==> config.mk <==
export PLATFORM = asap7
export DESIGN_NAME = divider_ctrl
export DESIGN_NICKNAME = d
export VERILOG_FILES = /design/src/rtl/divider_ctrl_pkg.sv /design/src/rtl/divider_ctrl.sv
export SDC_FILE = /design/constraint.sdc
export NUM_CORES = 1
export LEC_CHECK = 0
export BUFFER_PORTS_ARGS = -buffer_cell BUFx4_ASAP7_75t_R
export CORE_MARGIN = 0.5
export CORE_UTILIZATION = 25
export CORNER = TC
export CTS_CLUSTER_SIZE = 16
export DETAILED_ROUTE_END_ITERATION = 10
export PLACE_DENSITY = 0.54
export SYNTH_ARGS = -nofsm -noshare
export SYNTH_HDL_FRONTEND = slang
export SYNTH_SLANG_ARGS = --single-unit
==> constraint.sdc <==
# times in ps, capacitances in fF
create_clock -name clk -period 230 [get_ports clk]
set_input_delay 23 -clock clk [delete_from_list [all_inputs] [get_ports clk]]
set_output_delay 23 -clock clk [all_outputs]
set_load 3 [all_outputs]
==> src/rtl/divider_ctrl_pkg.sv <==
// Shared types and constants for the divider sequencing controller.
// State encoding, zero-divisor quotient pattern and iteration counter width.
package divider_ctrl_pkg;

    localparam int DIV_WIDTH = 8;
    localparam int ITER_W    = $clog2(DIV_WIDTH);

    localparam logic [DIV_WIDTH-1:0] DIV_ZERO_QUOTIENT = '1;

    typedef enum logic [2:0] {
        ST_IDLE    = 3'd0,
        ST_CLEAR   = 3'd1,
        ST_LOAD    = 3'd2,
        ST_SHIFT   = 3'd3,
        ST_ADDSUB  = 3'd4,
        ST_CORRECT = 3'd5,
        ST_FINISH  = 3'd6
    } state_t;

endpackage

==> src/rtl/divider_ctrl.sv <==
// Sequencer for the non-restoring divider datapath: 21 cycles accept-to-out_valid, 1 cycle for a zero divisor.
// Backpressure: ready only in IDLE; start is ignored while busy, operands are held for the whole operation.
module divider_ctrl
    import divider_ctrl_pkg::*;
#(
    parameter int WIDTH = DIV_WIDTH
) (
    input  logic             clk,
    input  logic             reset_n,
    input  logic             start,
    input  logic [WIDTH-1:0] dividend_in,
    input  logic [WIDTH-1:0] divisor_in,
    output logic             ready,
    output logic             busy,
    input  logic             dp_sign,
    output logic             dp_reset,
    output logic             dp_load,
    output logic             dp_shift_en,
    output logic             dp_add_en,
    output logic             dp_sub_en,
    output logic             dp_final_add,
    output logic             dp_count_en,
    output logic [WIDTH-1:0] dp_dividend,
    output logic [WIDTH-1:0] dp_divisor,
    input  logic [WIDTH-1:0] dp_quotient,
    input  logic [WIDTH-1:0] dp_remainder,
    output logic [WIDTH-1:0] quotient_out,
    output logic [WIDTH-1:0] remainder_out,
    output logic             div_zero,
    output logic             out_valid
);

    localparam logic [ITER_W-1:0] ITER_LAST = ITER_W'(WIDTH - 1);

    state_t            state_q;
    logic [ITER_W-1:0] iter_q;
    logic [WIDTH-1:0]  dividend_q;
    logic [WIDTH-1:0]  divisor_q;
    logic [WIDTH-1:0]  quotient_q;
    logic [WIDTH-1:0]  remainder_q;
    logic              div_zero_q;
    logic              out_valid_q;

    always_ff @(posedge clk or negedge reset_n) begin
        if (!reset_n) begin
            state_q     <= ST_IDLE;
            iter_q      <= '0;
            dividend_q  <= '0;
            divisor_q   <= '0;
            quotient_q  <= '0;
            remainder_q <= '0;
            div_zero_q  <= 1'b0;
            out_valid_q <= 1'b0;
        end else begin
            out_valid_q <= 1'b0;
            case (state_q)
                ST_IDLE: begin
                    if (start) begin
                        if (divisor_in != '0) begin
                            dividend_q <= dividend_in;
                            divisor_q  <= divisor_in;
                            iter_q     <= '0;
                            state_q    <= ST_CLEAR;
                        end else begin
                            // Zero divisor never touches the datapath; answer straight from IDLE.
                            quotient_q  <= WIDTH'(DIV_ZERO_QUOTIENT);
                            remainder_q <= dividend_in;
                            div_zero_q  <= 1'b1;
                            out_valid_q <= 1'b1;
                        end
                    end
                end
                ST_CLEAR:   state_q <= ST_LOAD;
                ST_LOAD:    state_q <= ST_SHIFT;
                ST_SHIFT:   state_q <= ST_ADDSUB;
                ST_ADDSUB: begin
                    iter_q  <= iter_q + 1'b1;
                    state_q <= (iter_q == ITER_LAST) ? ST_CORRECT : ST_SHIFT;
                end
                ST_CORRECT: state_q <= ST_FINISH;
                ST_FINISH: begin
                    quotient_q  <= dp_quotient;
                    remainder_q <= dp_remainder;
                    div_zero_q  <= 1'b0;
                    out_valid_q <= 1'b1;
                    state_q     <= ST_IDLE;
                end
                default:    state_q <= ST_IDLE;
            endcase
        end
    end

    assign ready = (state_q == ST_IDLE);
    assign busy  = (state_q != ST_IDLE);

    // dp_reset also follows the controller reset so the datapath clears with it.
    assign dp_reset     = !reset_n || (state_q == ST_CLEAR);
    assign dp_load      = (state_q == ST_LOAD);
    assign dp_shift_en  = (state_q == ST_SHIFT);
    assign dp_count_en  = (state_q == ST_SHIFT);
    assign dp_add_en    = (state_q == ST_ADDSUB) &&  dp_sign;
    assign dp_sub_en    = (state_q == ST_ADDSUB) && !dp_sign;
    assign dp_final_add = (state_q == ST_CORRECT);

    assign dp_dividend   = dividend_q;
    assign dp_divisor    = divisor_q;
    assign quotient_out  = quotient_q;
    assign remainder_out = remainder_q;
    assign div_zero      = div_zero_q;
    assign out_valid     = out_valid_q;

endmodule
# After elaboration in Yosys (flattened, before gate mapping)
# Cells that the tools add are included.
totals:
  register_bits: 40
  out_inout_bits: 43
op_classes:
  addsub: 1
  eq_ne: 10
  n_mux: 19
  reduce_logical: 14
ops:
  columns: ["op", "n"]
  rows:
  - ["2-to-1 mux 8 bit", 4]
  - ["one-hot mux 8 bit (2 select lines)", 2]
  - ["one-hot mux 3 bit (6 select lines)", 1]
  - ["2-to-1 mux 3 bit", 5]
  - ["equality test 3 bit (second input constant)", 4]
  - ["AND reduction 3 bit", 3]
  - ["nonzero test 8 bit", 1]
  - ["equality test 3 x 2 -> 1 bit (second input constant)", 2]
  - ["one-hot mux 3 bit (2 select lines)", 1]
  - ["2-to-1 mux 1 bit", 4]
  - ["inequality test 2 bit (second input constant)", 2]
  - ["one-hot mux 1 bit (2 select lines)", 2]
  - ["nonzero test 2 bit", 2]
  - ["adder 3 x 1 -> 3 bit (second input constant)", 1]
  - ["equality test 3 x 1 -> 1 bit (second input constant)", 1]
  - ["logical NOT 3 bit", 1]
  - ["nonzero test 3 bit", 1]
  - ["logical AND 1 bit", 2]
  - ["logical NOT 1 bit", 2]
  - ["inequality test 2 x 1 -> 1 bit (second input constant)", 1]
  - ["AND reduction 2 bit", 1]
  - ["logical OR 1 bit", 1]

# Logic depth before layout (Yosys ltp)
# Gate-level depths: netlist of run 1.
depth:
  ltp_word: 4
  ltp_mapped: 7

# Least setup slack after synthesis of run 1
# Ideal clock, no wire load.
synth_path:
  path_type: "register to register"
  from: "register state_q[1]"
  to: "register dividend_q[4], in the netlist dp_dividend[4]"
  arrival_ps: 226.7
  required_ps: 211.2
  setup_slack_ps: -15.5
  path_stages_with_launch: 7
  synth_period_minus_slack_ps: 245.5
  path_cell_list: "DFFASRHQNx1 > AND4x1 > BUFx6f > OAI21x1 > BUFx6f > NAND2x1 > OA21x2"
synth_via:
  elab_chain_cells: 2
synth_lines:
  columns: ["item", "line_no", "rtl"]
  rows:
  - ["start: declaration", "divider_ctrl.sv:35", "state_t state_q;"]
  - ["start signal: assignment", "divider_ctrl.sv:78", "state_q <= (iter_q == ITER_LAST) ? ST_CORRECT : ST_SHIFT;"]
  - ["logical NOT 3 bit", "divider_ctrl.sv:56", "case (state_q)"]
  - ["AND reduction 3 bit (no source line)", null, null]
  - ["end signal: assignment", "divider_ctrl.sv:60", "dividend_q <= dividend_in;"]
  - ["end: declaration", "divider_ctrl.sv:37", "logic [WIDTH-1:0] dividend_q;"]
# Every way passes these cells.
# A chain may end at the register's enable or synchronous reset.

# Worst setup path in the final report of run 1
layout_path:
  from: "register state_q[1]"
  to: "output port dp_reset"
layout_via:
  elab_chain_cells: 2
layout_lines:
  columns: ["item", "line_no", "rtl"]
  rows:
  - ["equality test 3 x 1 -> 1 bit", "divider_ctrl.sv:97", "assign dp_reset = !reset_n || (state_q == ST_CLEAR);"]
  - ["logical OR 1 bit", "divider_ctrl.sv:97", null]
  - ["end: declaration", "divider_ctrl.sv:16", "output logic dp_reset,"]
# Every way passes these cells.

==> results of run 1 <==
synthesized netlist by cell type:
| master | instances |
|---|---|
| AND2x2 | 12 |
| AND3x1 | 4 |
| AND4x1 | 2 |
| AO21x1 | 16 |
| AO22x1 | 1 |
| AO32x1 | 8 |
| AOI211x1 | 1 |
| AOI21x1 | 10 |
| AOI22x1 | 8 |
| BUFx2 | 5 |
| BUFx3 | 2 |
| BUFx6f | 4 |
| DFFASRHQNx1 | 40 |
| INVx1 | 52 |
| NAND2x1 | 11 |
| NOR2x1 | 3 |
| OA21x2 | 8 |
| OA22x2 | 8 |
| OAI21x1 | 2 |
| OR2x2 | 1 |
| OR3x1 | 3 |
| OR4x1 | 3 |
| TIEHIx1 | 1 |
kinds of logic after synthesis:
kind of cell / after synthesis / share of synthesized area
buffers and inverters: 63 / 0.116
AOI/OAI and AO/OA: 62 / 0.246
DFF: 40 / 0.518
and+or+nand+nor: 39 / 0.119
other: 1 / 0.00149
worst min-delay path, cell delays in order:
cell      delay (ps)
BUFx4             23
OAI21x1           10
AOI211x1          16
power by group:
part | internal, mW | switching (mW)
clock network | 0.0636 | 0.0669
logic | 0.392 | 0.335
registers | 0.341 | 0.0629
total | 0.796 | 0.465
worst min-delay path by stage:
| stage | to | start | slack [ps] | depth (start not counted) |
|---|---|---|---|---|
| 5_1_grt | state_q[0] | start | 0.4 | 3 |
| 2_1_floorplan | div_zero | reset_n | 2 | 0 |
| 3_3_place_gp | quotient_out[5] | dp_quotient[5] | 53 | 3 |
| 4_1_cts | state_q[0] | start | 1 | 3 |
| 6_report | state_q[0] | start | 2 | 3 |
| 3_5_place_dp | quotient_out[7] | dp_quotient[7] | 54 | 3 |
timing repair:
action                     4_1_cts  5_1_grt
hold buffers                    24        0
gates resized for setup         25       12
setup buffers                    7        3
pin swaps                        5        6
cloned                           0        1
setup endpoints to repair        9       24
hold endpoints to repair        24        0
placed cells by master (no fill, tap or decap), types with 3 or more instances in the layout:
cell type,instances
BUFx2,25
BUFx4,75
DFFASRHQNx1,40
NAND2x1,9
AND3x1,3
INVx1,48
AO21x1,16
INVx3,3
AOI22x1,8
OR3x1,3
BUFx3,16
AOI21x1,10
BUFx6f,15
TIEHIx1,40
OR4x1,3
OA21x2,8
OA22x2,8
AND2x2,11
AO32x1,8
area by class of cell:
cell class,count,area (sq um)
inverter,52,2.36
tap,78,2.27
clock buffer,7,0.787
tie,40,1.75
timing repair buffer,128,13.0
sequential,40,15.2
fill,584,66.7
clock inverter,1,0.0729
multi-input combinational,101,11.0
metal layers:
| metal | up-vias | wire (um) |
|---|---|---|
| M1 | 949 | - |
| M2 | 1283 | 274 |
| M3 | 124 | 319 |
| M4 | 39 | 57 |
| M5 | 0 | 26 |
| M6 | 0 | 0 |
| M7 | - | 0 |
registers in the layout, summed over array words and instances, names as in the netlist:
register	count
out_valid	1
remainder_out	8
iter_q	3
dp_divisor	8
div_zero	1
quotient_out	8
state_q	3
dp_dividend	8
==> metrics.txt, run 1 <==
fraction of layout cells with a size suffix above 1 0.472; Core ar. 113 sq um; DP Area 41.6 sq um; largest buffer count on any clock path 2; RSZ-0062 raised after global routing yes; leakage 37.6 nW; Row Count 39; R2R Setup Slk 5 ps; DP HPWL 500 um; CP Data Required Time 207 ps; share of the synthesized area in the top cell type 0.518; CP cell instances BUFx3 > INVx3 > OR3x1 > NAND2x1 > BUFx6f; status finished, violations left; Vias/cell 5.36; Hold Path Class input port to flip-flop; CP Data Arrival Time 222 ps; Hold WS 1.64 ps; Worst Setup Slack, final -15.5 ps; GRT Util Overall 0.0619; number of global-route vias before repair 2378; CP top delay family flip-flops; Fin Setup TNS -91.7 ps; CP max-delay cell DFFASRHQNx1; final hold vios 0; Max transition margin 0.613; Synth area leader DFFASRHQNx1; Startpoint Class flip-flop; DR iter-0 viols 31; Yosys reg bits 40; sequential fraction of the synthesis area 0.518; global-route wire length before repair 1110 um; cell area after layout 46.4 sq um; RePlAce Congestion 0.514; grt M4 use 0.0242; die area 140 sq um; failing checks setup timing; Slew Limit Fails 0; Reg-to-Reg Start state_q[0]; Area Overhead vs Synth 58.6%; CTS tree done; post-route insts no fill 447; pre-CTS setup slack 5.86 ps; synth top area cells DFFASRHQNx1 52%, INVx1 7.8%, AO21x1 4.8%; Max IR drop VDD 9.78 mV; period utilization 1.07; port bufs 78; drt pass-1 iters 3; Die Span Y 11.8 um; final WL 679 um; fin nets 404; measured slew at the worst slew-check pin 124 ps; TritonCTS Sinks 40; DRC 0; total CTS buffers 5; M3 usage 0.120; post-layout util 0.410; cell count after placement 404; Crit. Startpoint state_q[1]; latest clock arrival within the worst-skew pair 56 ps; M2 usage 0.145; instance count on the critical path 5; Die W 11.8 um; clock skew 3.56 ps; Worst-path clk slew 22 ps; post-synth cell types 23; Mapped Area 29.3 sq um; WS Path Type flip-flop to output port; Avg WL per Cell 1.52 um; Final Critical Period 245 ps; htree depth 2; Peak Freq 4.07 GHz; R2R Path End dp_dividend[7]; maxcap violations 0; Synthesis Warnings 1; Power, Total 1.26 mW; Gate Count Post-Synth 205; WP buf/inv 3; CTS root buffer BUFx4; pin count of the biggest net entering global routing 41; Ports 79; Critical Path Max Stage Delay 61 ps; worst-path fanout max 4; worst r2r path cells 5; grt ovf 0; Mean Syn Cell Area 0.143 sq um; layer with the highest usage M2; Crit. End Element output port; PwrDens 27200 nW/um^2; final setup fails 9; Routed Antenna Nets 0; n_diodes 0; Starting Density 0.259; Worst Setup EP dp_reset; DR vias 2395
(Power assumes the default switching activity.)
==> run 2: changes to the inputs <==
ABC_AREA = 1   (was default)
SKIP_CTS_REPAIR_TIMING = 1   (was default)
==> run 2 against run 1 <==
Compared with the run above: global-route usage decreased by 0.89 points; power increased by 11%; the flow still finishes with violations (setup timing); first-iteration DRC count decreased by 32%; die area increased by 13%; sequential share of layout area decreased by 5.2 points; non-clock buffer count increased by 25; largest power group unchanged; utilization increased by 1.3 points; clock skew decreased by 0.65 ps.
==> metrics.txt, run 2 <==
Critical Path Max Stage Delay 78 ps (+17 ps); DP HPWL 537 um (+7.5%); routed wire length on M3 384 um (+20%); final hold vios 0 (unchanged); Fin Setup TNS -735 ps (-644 ps); CP cell instances BUFx6f > NAND3x2 > BUFx3 > NOR2x1 > BUFx6f; Synthesis Warnings 1 (unchanged); instance count on the critical path 5 (unchanged); commonest non-fill, non-tap cell in the layout BUFx4; Vias/cell 5.10 (-4.8%); Starting Density 0.256 (-0.00320); Startpoint Class flip-flop; leakage 49.1 nW (+31%); drt pass-1 iters 2 (-1); M2 Routed Length 270 um (-1.5%); largest buffer count on any clock path 2 (unchanged); Die W 12.5 um (+6.1%); htree depth 2 (unchanged); Max IR drop VDD 4.48 mV (-54%); DR iter-0 viols 21 (-32%); crit-path most repeated cell BUFx6f; fraction of layout cells with a size suffix above 1 0.464 (-0.00768); top-count cell post-synth INVx1; DP Area 46.6 sq um (+12%); Area Overhead vs Synth 65.6%; CTS root buffer BUFx4; Die Span Y 12.5 um (+6.1%); M4 WL 38 um (-33%); global-route wire length before repair 1100 um (-0.81%); total CTS buffers 5 (unchanged); n_diodes 0 (unchanged); R2R Setup Slk -22 ps (-28 ps); Async SR Flop Fraction 1.00 (unchanged); post-route insts no fill 513 (+15%); cell count after placement 452 (+12%); grt ovf 0 (unchanged); period utilization 1.15 (+0.0814); RePlAce Congestion 0.536 (+4.2%); Crit. End Element output port; final setup fails 43 (+34); Hold Path Class input port to flip-flop; Ports 79 (unchanged); failing checks setup timing; synth top area cells DFFASRHQNx1 45%, AOI21x1 12%, NOR2x1 11%; GRT Util Overall 0.0530 (-0.00894); CP top delay family flip-flops; Max transition margin 0.756 (+0.143); PwrDens 25400 nW/um^2 (-6.3%); Routed Antenna Nets 0 (unchanged); Row Count 42 (+7.7%); post-layout util 0.423 (+0.0130); latest clock arrival within the worst-skew pair 56 ps (about the same); fin nets 464 (+15%); Yosys reg bits 40 (unchanged); Avg WL per Cell 1.39 um (-8.2%); Peak Freq 3.78 GHz (-7.1%); Worst Setup Slack, final -34.2 ps (-18.7 ps); clock skew 2.92 ps (-0.647 ps); post-synth cell types 26 (+13%); CTS tree done; Mean Syn Cell Area 0.141 sq um (-1.1%); DR vias 2618 (+9.3%); die area 157 sq um (+13%); final WL 715 um (+5.3%); CP Data Required Time 207 ps (about the same); ys flop type DFFASRHQNx1; Final Critical Period 264 ps (+18.7 ps); cell area after layout 55.2 sq um (+19%); port bufs 78 (unchanged); CP Data Arrival Time 241 ps (+19 ps); worst-path fanout max 4 (unchanged); Gate Count Post-Synth 236 (+15%); share of the synthesized area in the top cell type 0.455 (-0.0630); Mapped Area 33.3 sq um (+14%); number of global-route vias before repair 2482 (+4.4%); sequential fraction of the synthesis area 0.455 (-0.0630); Worst-path clk slew 24 ps (about the same); DRC 0 (unchanged); Power, Total 1.40 mW (+11%); maxcap violations 0 (unchanged); worst r2r path cells 10 (+5); measured slew at the worst slew-check pin 78.2 ps (-45.8 ps); WP buf/inv 3 (unchanged); Synth area leader DFFASRHQNx1; Core ar. 130 sq um (+15%); Slew Limit Fails 0 (unchanged); status finished, violations left; RSZ-0062 raised after global routing yes; Worst Hold Depth 3 (unchanged); most frequent cells in the layout 74 x BUFx4, 46 x INVx1, 40 x DFFASRHQNx1, 40 x TIEHIx1, 35 x AOI21x1; Synth top cells by count 51 x INVx1, 43 x NOR2x1, 40 x DFFASRHQNx1; WS Path Type flip-flop to output port; TritonCTS Sinks 40 (unchanged); pin count of the biggest net entering global routing 23 (-44%); CP max-delay cell DFFASRHQNx1
-- run 2: changes by cell type after synthesis, moves of 4 or more --
cell and change:
OA21x2 -7, AOI22x1 -8, AOI21x1 +25, NAND2x2 +4
OAI21x1 +9, OA22x2 -8, AOI211x1 +9, NOR2x1 +40
AND2x2 -10, AO21x1 -15, AO32x1 -8
-- run 2: routing by layer --
| metal | track usage | up-vias | part of all wire |
|---|---|---|---|
| M7 | 0 | - | 0 |
| M6 | 0 | 0 | 0 |
| M5 | 0.0167 | 0 | 0.029 |
| M4 | 0.0190 | 50 | 0.053 |
| M3 | 0.109 | 115 | 0.54 |
| M2 | 0.113 | 1388 | 0.38 |
| M1 | - | 1065 | - |
-- run 2: logic make-up after synthesis --
group | Yosys count | share of synthesized area
compound gates | 60 | 0.227
simple gates | 71 | 0.205
other cells | 1 | 0.00131
buf+inv | 64 | 0.112
flops | 40 | 0.455
-- run 2: power by group --
group / switching (mW) / leakage [nW] / internal (mW)
registers: 0.0699 / 7.32 / 0.349
clock network: 0.0686 / 1.45 / 0.0901
logic: 0.406 / 40.3 / 0.421
total: 0.544 / 49.1 / 0.860
-- run 2: layout make-up --
| cell class | count | area [sq um] |
|---|---|---|
| fill | 696 | 75.2 |
| timing repair buffer | 153 | 16.4 |
| sequential | 40 | 15.2 |
| multi-input combinational | 133 | 15.7 |
| inverter | 55 | 2.65 |
| clock buffer | 8 | 1.09 |
| tap | 84 | 2.45 |
| tie | 40 | 1.75 |
-- run 2: final timing paths --
check,start,endpoint
max reg2reg,state_q[2],quotient_out[6]
max,state_q[0],dp_sub_en
min,start,state_q[0]
min in group asynchronous,reset_n,remainder_out[2]
min reg2reg,dp_dividend[6],dp_dividend[6]
max in group asynchronous,reset_n,quotient_out[6]
-- run 2: tightest hold or removal path, cell delays in order --
cell	delay, ps
BUFx4	24
OAI21x1	13
AOI211x1	17
-- run 2: through the flow --
step	hold WS, ps	setup slack [ps]
final	4.97	-34.2
after global routing	4.22	-42.2
after CTS	-32.8	-60.8
after detailed placement	33.0	-16.6
after global placement	32.7	-11.3
after floorplan	1.84	-35.8
